## src/rtl/collision_report_buffer_pkg.sv

```systemverilog
// Shared constants and types for the collision report buffer.
package collision_pkg;

  localparam int ID_W_DEF  = 8;
  localparam int DEPTH_DEF = 16;
  localparam int CLR_W_DEF = 32;
  localparam int CNT_W_DEF = 16;

  // Bitmap words swept by CLEAR at default sizing (one word per cycle).
  localparam int NWORDS = (2 ** ID_W_DEF) / CLR_W_DEF;

  typedef enum logic {
    CLEAR = 1'b0,
    RUN   = 1'b1
  } state_e;

endpackage

```

## src/rtl/collision_report_buffer_if.sv

```systemverilog
// Event input stream plus ready/valid drain port of the report buffer.
interface collision_report_buffer_if
  import collision_pkg::*;
#(
  parameter int ID_W = ID_W_DEF
) ();

  logic            in_val;
  logic [ID_W-1:0] lineID;
  logic            out_valid;
  logic [ID_W-1:0] out_id;
  logic            out_ready;

  // master: collision source + result consumer; slave: the buffer
  modport master (output in_val, lineID, out_ready, input out_valid, out_id);
  modport slave  (input in_val, lineID, out_ready, output out_valid, out_id);

endinterface

```

## src/rtl/collision_report_buffer_report_fifo.sv

```systemverilog
// Synchronous FIFO with a registered head: the head register is loaded from
// the next-cycle state, so a push into an empty FIFO is visible after one edge.
module report_fifo #(
  parameter int ID_W  = 8,
  parameter int DEPTH = 16
) (
  input  logic            clk,
  input  logic            reset,
  input  logic            push,
  input  logic [ID_W-1:0] push_data,
  input  logic            pop,
  input  logic            flush,
  output logic            full,
  output logic            empty,
  output logic [ID_W-1:0] head
);

  localparam int AW = (DEPTH > 1) ? $clog2(DEPTH) : 1;
  localparam int CW = AW + 1;

  logic [ID_W-1:0] mem_q [DEPTH];
  logic [AW-1:0]   rd_ptr_q, rd_ptr_d, wr_ptr_q, wr_ptr_d;
  logic [CW-1:0]   count_q, count_d, remain;
  logic            head_vld_q, head_vld_d;
  logic [ID_W-1:0] head_q, head_d;
  logic            pop_eff, push_eff;

  // pointer/occupancy/head next-state; pointers wrap naturally (DEPTH is 2**AW)
  always_comb begin
    pop_eff    = pop && head_vld_q && !flush;
    push_eff   = push && !flush && (!full || pop_eff);
    rd_ptr_d   = rd_ptr_q + AW'(pop_eff);
    wr_ptr_d   = wr_ptr_q + AW'(push_eff);
    remain     = count_q - CW'(pop_eff);
    count_d    = remain + CW'(push_eff);
    head_vld_d = (count_d != '0);
    head_d     = head_q;
    if (remain == '0) begin
      // the slot being written now becomes the head
      if (push_eff) head_d = push_data;
    end else begin
      head_d = mem_q[rd_ptr_d];
    end
    if (flush) begin
      rd_ptr_d   = '0;
      wr_ptr_d   = '0;
      count_d    = '0;
      head_vld_d = 1'b0;
      head_d     = '0;
    end
  end

  // control and head registers
  always_ff @(posedge clk or posedge reset) begin
    if (reset) begin
      rd_ptr_q   <= '0;
      wr_ptr_q   <= '0;
      count_q    <= '0;
      head_vld_q <= 1'b0;
      head_q     <= '0;
    end else begin
      rd_ptr_q   <= rd_ptr_d;
      wr_ptr_q   <= wr_ptr_d;
      count_q    <= count_d;
      head_vld_q <= head_vld_d;
      head_q     <= head_d;
    end
  end

  // storage array, no reset needed (guarded by count)
  always_ff @(posedge clk) begin
    if (push_eff) mem_q[wr_ptr_q] <= push_data;
  end

  assign full  = (count_q == CW'(DEPTH));
  assign empty = !head_vld_q;
  assign head  = head_q;

endmodule

```

## src/rtl/collision_report_buffer.sv

```systemverilog
// Dedups CollisionDetect line IDs with a seen-bitmap, queues unique IDs and
// drains them over ready/valid; keeps hit/unique counters and an overflow flag.
module collision_report_buffer
  import collision_pkg::*;
#(
  parameter int ID_W  = ID_W_DEF,
  parameter int DEPTH = DEPTH_DEF,
  parameter int CLR_W = CLR_W_DEF,
  parameter int CNT_W = CNT_W_DEF
) (
  input  logic                       clk,
  input  logic                       reset,
  input  logic                       clear,
  collision_report_buffer_if.slave   bus,
  output logic                       busy,
  output logic                       overflow,
  output logic [CNT_W-1:0]           hit_count,
  output logic [CNT_W-1:0]           uniq_count
);

  localparam int NBITS   = 2 ** ID_W;
  localparam int N_WORDS = NBITS / CLR_W;
  localparam int IDX_W   = (N_WORDS > 1) ? $clog2(N_WORDS) : 1;
  localparam logic [IDX_W-1:0] IDX_LAST = IDX_W'(N_WORDS - 1);

  state_e           state_q, state_d;
  logic [IDX_W-1:0] idx_q, idx_d;
  logic [NBITS-1:0] bitmap_q, bitmap_d;
  logic             overflow_q, overflow_d;
  logic [CNT_W-1:0] hit_q, hit_d, uniq_q, uniq_d;
  logic             in_run, take, seen, can_accept;
  logic             fifo_push, fifo_pop, fifo_full, fifo_empty;
  logic [ID_W-1:0]  fifo_head;

  // state, sweep index and report registers
  always_ff @(posedge clk or posedge reset) begin
    if (reset) begin
      state_q    <= CLEAR;
      idx_q      <= '0;
      overflow_q <= 1'b0;
      hit_q      <= '0;
      uniq_q     <= '0;
    end else begin
      state_q    <= state_d;
      idx_q      <= idx_d;
      overflow_q <= overflow_d;
      hit_q      <= hit_d;
      uniq_q     <= uniq_d;
    end
  end

  // bitmap contents are defined by the CLEAR sweep, not by reset
  always_ff @(posedge clk) begin
    bitmap_q <= bitmap_d;
  end

  // next state: sweep one word per cycle, clear restarts the sweep
  always_comb begin
    state_d = state_q;
    idx_d   = idx_q;
    case (state_q)
      CLEAR: begin
        if (clear) begin
          idx_d = '0;
        end else if (idx_q == IDX_LAST) begin
          state_d = RUN;
          idx_d   = '0;
        end else begin
          idx_d = idx_q + IDX_W'(1);
        end
      end
      RUN: begin
        if (clear) begin
          state_d = CLEAR;
          idx_d   = '0;
        end
      end
      default: begin
        state_d = CLEAR;
        idx_d   = '0;
      end
    endcase
  end

  // FSM-decoded outputs
  always_comb begin
    busy   = (state_q == CLEAR);
    in_run = (state_q == RUN);
  end

  // dedup, bitmap update, counters and overflow
  always_comb begin
    fifo_pop   = !fifo_empty && bus.out_ready;
    can_accept = !fifo_full || fifo_pop;
    seen       = bitmap_q[bus.lineID];
    take       = in_run && !clear && bus.in_val;
    fifo_push  = take && !seen && can_accept;
    bitmap_d   = bitmap_q;
    overflow_d = overflow_q;
    hit_d      = hit_q;
    uniq_d     = uniq_q;
    if (!in_run) begin
      for (int w = 0; w < N_WORDS; w++) begin
        if (idx_q == IDX_W'(w)) bitmap_d[w*CLR_W +: CLR_W] = '0;
      end
    end
    if (clear) begin
      overflow_d = 1'b0;
      hit_d      = '0;
      uniq_d     = '0;
    end else if (take) begin
      hit_d = (hit_q == '1) ? hit_q : hit_q + CNT_W'(1);
      if (!seen) begin
        if (can_accept) begin
          bitmap_d[bus.lineID] = 1'b1;
          uniq_d = (uniq_q == '1) ? uniq_q : uniq_q + CNT_W'(1);
        end else begin
          // bit stays clear so a later repeat can retry
          overflow_d = 1'b1;
        end
      end
    end
  end

  report_fifo #(.ID_W(ID_W), .DEPTH(DEPTH)) u_fifo (
    .clk       (clk),
    .reset     (reset),
    .push      (fifo_push),
    .push_data (bus.lineID),
    .pop       (fifo_pop),
    .flush     (clear),
    .full      (fifo_full),
    .empty     (fifo_empty),
    .head      (fifo_head)
  );

  assign bus.out_valid = !fifo_empty;
  assign bus.out_id    = fifo_head;
  assign overflow      = overflow_q;
  assign hit_count     = hit_q;
  assign uniq_count    = uniq_q;

endmodule

```

## src/flat_wrapper.sv

```systemverilog
// flat-port wrapper written by rule: the top's interface ports become plain ports
module collision_report_buffer_flat import collision_pkg::*;
#(
  parameter int ID_W  = ID_W_DEF,
  parameter int DEPTH = DEPTH_DEF,
  parameter int CLR_W = CLR_W_DEF,
  parameter int CNT_W = CNT_W_DEF
)
  (clk, reset, clear, busy, overflow, hit_count, uniq_count, bus_in_val, bus_lineID, bus_out_ready, bus_out_valid, bus_out_id);
  collision_report_buffer_if #(.ID_W(ID_W)) bus_i ();
  input  logic clk;
  input  logic reset;
  input  logic clear;
  output logic busy;
  output logic overflow;
  output logic [CNT_W-1:0] hit_count;
  output logic [CNT_W-1:0] uniq_count;
  input wire logic [$bits(bus_i.in_val)-1:0] bus_in_val;
  input wire logic [$bits(bus_i.lineID)-1:0] bus_lineID;
  input wire logic [$bits(bus_i.out_ready)-1:0] bus_out_ready;
  output wire logic [$bits(bus_i.out_valid)-1:0] bus_out_valid;
  output wire logic [$bits(bus_i.out_id)-1:0] bus_out_id;
  assign bus_i.in_val = bus_in_val;
  assign bus_i.lineID = bus_lineID;
  assign bus_i.out_ready = bus_out_ready;
  assign bus_out_valid = bus_i.out_valid;
  assign bus_out_id = bus_i.out_id;
  collision_report_buffer #(.ID_W(ID_W), .DEPTH(DEPTH), .CLR_W(CLR_W), .CNT_W(CNT_W)) u_core (.clk(clk), .reset(reset), .clear(clear), .bus(bus_i), .busy(busy), .overflow(overflow), .hit_count(hit_count), .uniq_count(uniq_count));
endmodule
```

## config.mk

```make
export PLATFORM = asap7
export DESIGN_NAME = collision_report_buffer_flat
export DESIGN_NICKNAME = d
export VERILOG_FILES = /design/src/rtl/collision_report_buffer_pkg.sv /design/src/rtl/collision_report_buffer_if.sv /design/src/rtl/collision_report_buffer_report_fifo.sv /design/src/rtl/collision_report_buffer.sv /design/src/flat_wrapper.sv
export SDC_FILE = /design/constraint.sdc
export NUM_CORES = 1
export LEC_CHECK = 0
export ABC_AREA = 0
export BUFFER_PORTS_ARGS = -buffer_cell BUFx2_ASAP7_75t_R
export CORE_MARGIN = 0.5
export CORE_UTILIZATION = 55
export CORNER = WC
export DETAILED_ROUTE_END_ITERATION = 8
export GPL_TIMING_DRIVEN = 1
export PLACE_DENSITY = 0.73
export REMOVE_ABC_BUFFERS = 1
export SYNTH_ARGS = -nofsm -noshare
export SYNTH_HDL_FRONTEND = slang
export SYNTH_SLANG_ARGS = --single-unit
```

## constraint.sdc

```tcl
# times in ps, capacitances in fF
create_clock -name clk -period 2140 [get_ports clk]
set_clock_uncertainty 15 [all_clocks]
set_input_delay 214 -clock clk [delete_from_list [all_inputs] [get_ports clk]]
set_output_delay 214 -clock clk [all_outputs]
set_load 2 [all_outputs]
```

==> impl_metrics.csv, run 1 <==
group,metric,value,unit
critical_path,cp.arrival,1321,ps
clocking,cts_buffer_depth,3,
global_routing,grt_pass1_wl,9890,µm
layout,fin_util,56.2,%
timing,rsz0062_at_grt,"false",
die,core-area,566,µm²
critical_path,cp_common_cell,"BUFx2",
clocking,clkTransAtPathRegs,26,ps
clocking,cts_hold_buf,0,
timing,finalSetupViolations,0,
drt,drt-pass1-iter-count,4,
drt,ant_nets,0,
critical_path,worstSetupStartpointType,"primary input",
clocking,clock-root-buffer,"BUFx8",
synth,ys_seq_area_share,42.8,%
critical_path,cp.required,2246,ps
critical_path,cp_max_fo,46,
critical_path,cp_top_family,"simple AND/OR/NAND/NOR gates",
drt,wl_per_cell,2.74,µm
pwr,ir_drop,0.000815,V
drt,dr_wl_m4,523,µm
clocking,h-tree-depth,1,
critical_path,worstPathCellList,"BUFx3, INVx2, BUFx2, OA211x2, OA33x2, AND3x1, OR3x1, OR4x1, OR5x1, BUFx2, OR2x2, OA21x2",
synth,ys.flop_type,"DFFHQNx1",
layout,drive_above_1_share,27.0,%
critical_path,critPathCaptureType,"flop",
timing,tns,0,ps
drt,drt_iter0_markers,488,
die,rows,88,
drt,vias,20800,
pwr,p_per_area,1500,nW/µm²
drt,wl_m3,3480,µm
drt,wl_m2,2410,µm
die,num_io_pins,56,
placement,io_buffers,55,
global_routing,grt_pass1_vias,18000,
placement,gp_congestion,0.587,
global_routing,grt_start_max_net_pins,106,
pwr,leakage,3830,nW
die,fp.dieW,24.9,µm
critical_path,path_class,"in -> reg",
timing,finalMaxSlewViolations,0,
drt,route.detailed.drc,0,
layout,syn_to_final_growth,1.27,%
layout,layout_common_cells,"384 x DFFHQNx1, 256 x OAI22x1, 252 x NAND2x1",
critical_path,critical-path-slowest-cell,"OR5x1",
clocking,cts_sinks,443,
synth,synth-async-reset-ratio,13.3,%
synth,ys_warn_count,1,
timing,fmax,0.823,GHz
timing,worst-slew-pin-transition,300,ps
die,start_util,55.5,%
synth,ys_types,40,
clocking,cts_tree,"done",
run_status,status,"finished, final reports clean",
synth,syn-cell-area,314,µm²
placement,post-dp-hpwl,4230,µm
synth,synth.ff_latch_count,443,
critical_path,r2r_slack,1242,ps
clocking,cts_buffers,25,
clocking,cts-resized-gates,0,
min_path,hold_path_class,"reg -> reg",
critical_path,cpPeakStageDelay,149,ps
layout,antennaDiodeCount,0,
drt,routed_wl,6540,µm
layout,fillers,2734,
timing,period_share,56.8,%
clocking,clkLatencyLatePin,139,ps
die,die_h,24.9,µm
layout,final_common_cell,"DFFHQNx1",
global_routing,grt.overflow.total,0,
timing,hold_viol,0,
die,dieArea,620,µm²
critical_path,cp_num_buf_inv,4,
global_routing,grt_use_total,12.4,%
synth,netlist_instances,2251,
layout,nets,2203,
synth,synth_area_per_cell,0.140,µm²
drt,viasPerCell,8.72,
clocking,postCtsSetupBuffers,0,
timing,relSlewSlack,6.30,%
timing,fin_crit,1215,ps
run,max_cap_violations,0,
-- synthesized netlist by cell type (12+ instances only) --
master,n,area [µm²]
DFFHQNx1,384,112
OAI22x1,256,37.3
NAND2x1,252,22.0
INVx1,226,9.89
BUFx2,195,14.2
OA211x2,178,20.8
OA21x2,124,12.7
OR3x1,100,8.75
OAI21x1,68,7.93
DFFASRHQNx1,59,22.4
AO21x1,50,4.37
AND2x2,47,4.11
OR2x2,40,3.50
OR4x1,28,2.86
OA33x2,26,3.79
AND4x1,24,2.45
AND3x1,23,2.01
AOI21x1,23,2.68
BUFx3,23,2.01
AND5x1,19,2.22
XNOR2x2,19,3.05
NOR2x1,17,1.49
BUFx6f,15,2.19
OR5x1,13,1.52
BUFx12f,12,3.15
-- logic make-up after synthesis --
kind of cell,Yosys count,share of synthesized area (%)
flip-flops,443,42.8
other,1,0.0139
AND/OR/NAND/NOR,569,16.5
buffers and inverters,473,10.1
XOR/XNOR,23,1.17
AO/OA/AOI/OAI,742,29.5
-- registers in the layout (all words and copies together), names as in the netlist --
name / count
u_core.bitmap_q: 256
u_core.hit_count: 16
u_core.idx_q: 3
u_core.in_run: 1
u_core.overflow: 1
u_core.u_fifo.count_q: 5
u_core.u_fifo.head: 8
u_core.u_fifo.head_vld_q: 1
u_core.u_fifo.mem_q: 128
u_core.u_fifo.rd_ptr_q: 4
u_core.u_fifo.wr_ptr_q: 4
u_core.uniq_count: 16
-- per-layer routing --
metal | share of wire (%) | up-vias | GRT usage [%]
M3 | 53 | 1174 | 27.5
M4 | 8.0 | 114 | 1.36
M7 | 0 | - | 0
M1 | - | 7725 | -
M6 | 0 | 0 | 0
M2 | 37 | 11800 | 29.2
M5 | 2.0 | 0 | 1.59
-- final cells by class --
cell class,instances,area [µm²],area share (%)
multi-input cells,1334,148,46.6
flip-flops and latches,443,134,42.2
inverters,227,10.0,3.14
clock buffers,35,9.39,2.95
repair buffers,100,7.63,2.40
well taps,176,5.13,1.61
tie cells,59,2.58,0.811
clock inverters,9,0.919,0.289
-- metrics by stage --
step | setup slack, ps | area, µm² | total power [W] | cells | hold slack (ps)
2_1_floorplan | 755 | 295 | 0.000326 | 2063 | 58.4
3_3_place_gp | 833 | 308 | 0.000341 | 2339 | 59.9
3_5_place_dp | 816 | 308 | 0.000342 | 2339 | 60.3
4_1_cts | 951 | 318 | 0.000478 | 2383 | 60.4
5_1_grt | 916 | 318 | 0.000489 | 2383 | 60.8
6_report | 925 | 318 | 0.000478 | 2383 | 60.6
-- where the power goes --
group	total, W	leakage [nW]	switching, W	internal [W]
combinational	0.0000890	2380	0.0000437	0.0000429
clock	0.000140	212	0.0000665	0.0000737
sequential	0.000248	1240	0.0000193	0.000228
total	0.000478	3830	0.000130	0.000344
-- final timing paths --
| kind | start | to | cells past startpoint |
|---|---|---|---|
| max | bus_lineID[0] | u_core.u_fifo.mem_q[2][0]$_DFFE_PP_ | 12 |
| min reg2reg | u_core.bitmap_q[132]$_DFF_P_ | u_core.bitmap_q[132]$_DFF_P_ | 1 |
| max in group asynchronous | reset | u_core.hit_count[10]$_DFFE_PP0P_ | 3 |
| min | u_core.bitmap_q[132]$_DFF_P_ | u_core.bitmap_q[132]$_DFF_P_ | 1 |
| min in group asynchronous | reset | u_core.hit_count[3]$_DFFE_PP0P_ | 2 |
| max reg2reg | u_core.bitmap_q[242]$_DFF_P_ | u_core.u_fifo.mem_q[10][6]$_DFFE_PP_ | 10 |
(Power assumes the default switching activity.)
==> run 2: changes to the inputs <==
- PLACE_DENSITY: 0.73 -> 0.76
- clock period: 2140 -> 1040 ps (I/O delays scaled with it)
==> impl_metrics.csv, run 2 (synthesized netlist as in run 1, its figures left out) <==
group,metric,value,unit
drt,viasPerCell,8.71,
drt,wl_per_cell,2.72,µm
die,core-area,566,µm²
timing,fmax,1.17,GHz
clocking,cts-resized-gates,0,
critical_path,worstSetupStartpointType,"primary input",
drt,route.detailed.drc,0,
clocking,clock-root-buffer,"BUFx8",
clocking,h-tree-depth,1,
critical_path,critPathLaunch,"bus_lineID[1]",
timing,hold_viol,0,
pwr,combPwrFrac,18.3,%
critical_path,cp_max_fo,61,
pwr,p_per_area,3100,nW/µm²
drt,routed_wl,6550,µm
min_path,worstHoldStart,"clear",
pwr,internal_power,0.000724,W
die,num_io_pins,56,
drt,ant_nets,0,
layout,regMostFlops,"u_core.bitmap_q",
critical_path,cp.arrival,959,ps
global_routing,grt_pass1_vias,18500,
layout,final_common_cell,"DFFHQNx1",
placement,place_ws,101,ps
timing,finalMaxSlewViolations,0,
die,die_h,24.9,µm
layout,largest_register_ffs,256,
die,fp.dieW,24.9,µm
timing,rsz0062_at_grt,"false",
layout,layout_common_cells,"384 x DFFHQNx1, 256 x OAI22x1, 252 x NAND2x1",
layout,nets,2224,
critical_path,cp_common_cell,"OA21x2",
critical_path,cpPeakStageDelay,92,ps
clocking,cts_buffer_depth,3,
critical_path,critical-path-slowest-cell,"BUFx6f",
run,max_cap_violations,0,
layout,reg_top3,"u_core.bitmap_q: 256 flops, u_core.u_fifo.mem_q: 128 flops",
critical_path,worstPathCellList,"BUFx8, BUFx6f, NAND2x1, OA211x2, OA33x2, OA21x2, AND3x1, OR4x1, BUFx2, OR5x1, BUFx3, OR2x2, OA21x2",
global_routing,m2_usage,30.0,%
run_status,status,"finished, final reports clean",
pwr,leakage,3900,nW
timing,worst-slew-pin-transition,282,ps
pwr,ir_drop,0.00174,V
global_routing,grt.overflow.total,0,
min_path,hold_path_class,"in -> reg",
critical_path,path_class,"in -> reg",
layout,antennaDiodeCount,0,
global_routing,grt_use_m3,27.1,%
clocking,clkTransAtPathRegs,24,ps
die,rows,88,
global_routing,m4_usage,1.55,%
die,dieArea,620,µm²
timing,relSlewSlack,11.8,%
global_routing,grt_busiest_layer,"M2",
placement,place_inst,2358,
placement,gp_congestion,0.582,
pwr,pwr-share-clk,30.5,%
layout,final_cells,2405,
timing,setup_ws,189,ps
clocking,cts_buffers,25,
layout,drive_above_1_share,27.8,%
global_routing,grt_pass1_wl,10000,µm
clocking,cts_sinks,443,
pwr,switching_share,26.9,%
layout,fin_util,56.7,%
die,start_util,55.5,%
clocking,cts_tree,"done",
placement,post-dp-hpwl,4260,µm
global_routing,grt_start_max_net_pins,81,
drt,vias,20900,
timing,fin_crit,851,ps
timing,period_share,81.9,%
drt,drt_iter0_markers,527,
critical_path,r2r_start,"u_core.bitmap_q[150]$_DFF_P_",
global_routing,grt_use_total,12.5,%
timing,finalSetupViolations,0,
pwr,p_seq_share,51.2,%
pwr,p_switching,0.000268,W
critical_path,cp.required,1147,ps
clocking,clkLatencyLatePin,139,ps
critical_path,critPathCaptureType,"flop",
clocking,postCtsSetupBuffers,0,
layout,syn_to_final_growth,2.13,%
placement,io_buffers,55,
drt,drt-pass1-iter-count,4,
-- run 2: path summary, 6_finish.rpt --
check,end,slack [ps],cells past startpoint
min in group asynchronous,u_core.hit_count[2]$_DFFE_PP0P_,22,4
setup reg to reg,u_core.u_fifo.mem_q[2][0]$_DFFE_PP_,232,11
setup / recovery,u_core.u_fifo.mem_q[2][0]$_DFFE_PP_,189,13
hold reg to reg,u_core.bitmap_q[32]$_DFF_P_,60,1
max in group asynchronous,u_core.u_fifo.head[4]$_DFFE_PP0P_,785,5
hold / removal,u_core.uniq_count[15]$_DFFE_PP0P_,10,2
-- run 2: power groups by stage --
stage          clock (W)  combinational (W)  sequential [W]
6_report        0.000304           0.000182        0.000510
5_1_grt         0.000315           0.000190        0.000512
4_1_cts         0.000304           0.000181        0.000510
3_5_place_dp           0           0.000180        0.000523
3_3_place_gp           0           0.000178        0.000521
2_1_floorplan          0           0.000149        0.000518
-- run 2: what timing repair did --
item                                    CTS  global route
hold buffers                              2             0
hold endpoints to repair                 22             0
endpoints found under the setup margin    0             0
-- run 2: worst max-delay path: cells and delay by family --
kind,cells,cell delay [ps]
AOI/OAI and AO/OA,4,199
buffers and inverters,4,302
and+or+nand+nor,5,287
-- run 2: layout make-up --
cell class,instances,area [µm²]
multi-input cells,1334,148
clock buffers,39,10.4
flip-flops and latches,443,134
fillers,2688,245
tie cells,59,2.58
well taps,176,5.13
repair buffers,121,9.75
clock inverters,6,0.496
inverters,227,10.0
-- run 2: stage by stage --
stage	TNS, ps	area [µm²]	hold slack [ps]	total power [W]
finish	0	321	9.79	0.000996
global route	0	321	5.76	0.00102
CTS	0	321	4.50	0.000994
detailed placement	0	310	60.5	0.000703
global placement	0	310	60.1	0.000699
floorplan	-1361	295	58.4	0.000667
-- run 2: metal layers --
layer	routed length [µm]	part of all wire [%]	vias to the layer above
M6	0	0	0
M2	2400	37	11900
M5	131	2.0	0
M3	3420	52	1207
M1	-	-	7768
M4	594	9.1	111
M7	0	0	-
==> run 3: changes to the inputs <==
- PLACE_DENSITY: 0.76 -> 0.73
- clock period: 1040 -> 855 ps (I/O delays scaled with it)
==> impl_metrics.csv, run 3 (synthesized netlist as in run 1, its figures left out) <==
group,metric,value,unit
clocking,postCtsSetupBuffers,0,
layout,multi_input_area,148,µm²
clocking,cts_tree,"done",
layout,nets,2261,
placement,io_buffers,55,
pwr,ir_drop,0.00195,V
global_routing,grt_pass1_wl,10100,µm
timing,finalMaxSlewViolations,0,
die,die_h,24.9,µm
critical_path,r2r_start,"u_core.bitmap_q[190]$_DFF_P_",
layout,final_common_cell,"DFFHQNx1",
critical_path,worstSetupStartpointType,"flop",
run,max_cap_violations,0,
critical_path,ff2ff_path_depth,11,
timing,finalSetupViolations,0,
drt,wl_per_cell,2.69,µm
drt,route.detailed.drc,0,
layout,antennaDiodeCount,0,
drt,viasPerCell,8.60,
layout,largest_register_ffs,256,
layout,final_cells,2442,
layout,regMostFlops,"u_core.bitmap_q",
drt,dr_wl_m4,608,µm
layout,register_area,134,µm²
clocking,cts_buffer_depth,3,
pwr,switching_share,27.3,%
drt,vias,21000,
pwr,internal_power,0.000875,W
pwr,p_switching,0.000330,W
clocking,clkTransAtPathRegs,24,ps
placement,gp_congestion,0.586,
global_routing,grt_pass1_vias,18400,
critical_path,critPathCaptureType,"flop",
drt,ant_nets,0,
min_path,worstHoldStart,"clear",
timing,relSlewSlack,15.1,%
timing,fin_crit,753,ps
run_status,status,"finished, final reports clean",
critical_path,critical-path-slowest-cell,"DFFHQNx1",
global_routing,grt.overflow.total,0,
global_routing,grt_start_max_net_pins,66,
pwr,leakage,3970,nW
clocking,h-tree-depth,1,
clocking,clkLatencyLatePin,143,ps
timing,worst-slew-pin-transition,272,ps
die,fp.dieW,24.9,µm
drt,wl_m2,2430,µm
clocking,cts_buffers,25,
critical_path,cp.required,964,ps
die,core-area,566,µm²
min_path,hold_path_class,"in -> reg",
pwr,pwr-share-clk,30.3,%
clocking,cts-resized-gates,0,
die,num_io_pins,56,
pwr,p_seq_share,51.3,%
layout,fillers,2729,
placement,post-dp-hpwl,4420,µm
timing,rsz0062_at_grt,"false",
timing,tns,0,ps
critical_path,cp-endpoint,"u_core.u_fifo.mem_q[10][6]$_DFFE_PP_",
critical_path,cpPeakStageDelay,91,ps
layout,reg_top3,"u_core.bitmap_q: 256 flops, u_core.u_fifo.mem_q: 128 flops",
critical_path,path_class,"reg -> reg",
clocking,cts_sinks,443,
drt,drt_iter0_markers,654,
timing,period_share,88.1,%
pwr,combPwrFrac,18.4,%
pwr,p_per_area,3730,nW/µm²
placement,place_inst,2393,
die,rows,88,
critical_path,critPathLaunch,"u_core.bitmap_q[190]$_DFF_P_",
layout,layout_common_cells,"384 x DFFHQNx1, 256 x OAI22x1, 252 x NAND2x1",
critical_path,cp.arrival,862,ps
timing,fmax,1.33,GHz
die,start_util,55.5,%
critical_path,worstPathCellList,"NAND2x1, OA211x2, OA33x2, AND3x1, OR3x1, OR4x1, BUFx2, OR5x1, BUFx6f, OR2x2, OA21x2",
die,dieArea,620,µm²
critical_path,cp_max_fo,36,
critical_path,r2r_slack,102,ps
drt,routed_wl,6570,µm
drt,wl_m3,3430,µm
clocking,clock-root-buffer,"BUFx8",
critical_path,r2r_end,"u_core.u_fifo.mem_q[10][6]$_DFFE_PP_",
drt,drt-pass1-iter-count,4,
global_routing,grt_use_total,12.5,%
timing,hold_viol,0,
layout,drive_above_1_share,29.0,%
layout,syn_to_final_growth,3.19,%
clocking,cts_hold_buf,4,
[run 3: cell count changes in the layout (fill, tap and decap cells not counted), sizes merged]
cell	previous run	this run
BUF	160	194
INV	233	236
[run 3: worst min path at each step]
stage,endpoint,slack (ps),cells after the start
final,u_core.uniq_count[1]$_DFFE_PP0P_,6,4
after global routing,u_core.uniq_count[1]$_DFFE_PP0P_,2,4
after CTS,u_core.uniq_count[1]$_DFFE_PP0P_,5,4
after detailed placement,u_core.bitmap_q[129]$_DFF_P_,61,1
after global placement,u_core.bitmap_q[132]$_DFF_P_,60,1
after floorplan,u_core.bitmap_q[0]$_DFF_P_,58,1
[run 3: through the flow]
step | hold slack (ps) | worst slack [ps] | cell area (µm²) | power, W | utilization (%)
global route | 1.98 | 94.5 | 324 | 0.00124 | 57.3
global placement | 60.2 | 18.0 | 313 | 0.000851 | 55.3
detailed placement | 60.9 | 13.5 | 313 | 0.000854 | 55.3
floorplan | 58.4 | -402 | 295 | 0.000811 | -
CTS | 4.77 | 115 | 324 | 0.00121 | 57.3
finish | 5.76 | 102 | 324 | 0.00121 | 57.3
[run 3: area by class of cell]
class | instances | area share [%]
clock inverter | 9 | 0.288
tap | 176 | 1.58
tie | 59 | 0.796
inverter | 227 | 3.09
timing repair buffer | 158 | 4.08
clock buffer | 36 | 3.03
multi-input combinational | 1334 | 45.7
sequential | 443 | 41.4
[run 3: power by group through the flow]
stage	Clock (W)	Combinational, W	Sequential [W]
finish	0.000367	0.000222	0.000620
global route	0.000381	0.000233	0.000623
CTS	0.000368	0.000220	0.000620
detailed placement	0	0.000219	0.000635
global placement	0	0.000217	0.000634
floorplan	0	0.000181	0.000630
[run 3: per-layer routing]
| layer | GRT usage [%] | vias to the layer above | part of all wire (%) |
|---|---|---|---|
| M1 | - | 7842 | - |
| M2 | 30.6 | 11900 | 37 |
| M3 | 26.9 | 1177 | 52 |
| M4 | 1.82 | 95 | 9.2 |
| M5 | 1.37 | 0 | 1.6 |
| M6 | 0 | 0 | 0 |
| M7 | 0 | - | 0 |
[run 3: critical path: cells and delay by family (launching register included)]
kind	cells	cell delay (ps)
DFF	1	91
AOI/OAI and AO/OA	3	160
buffers and inverters	2	123
and+or+nand+nor	6	331
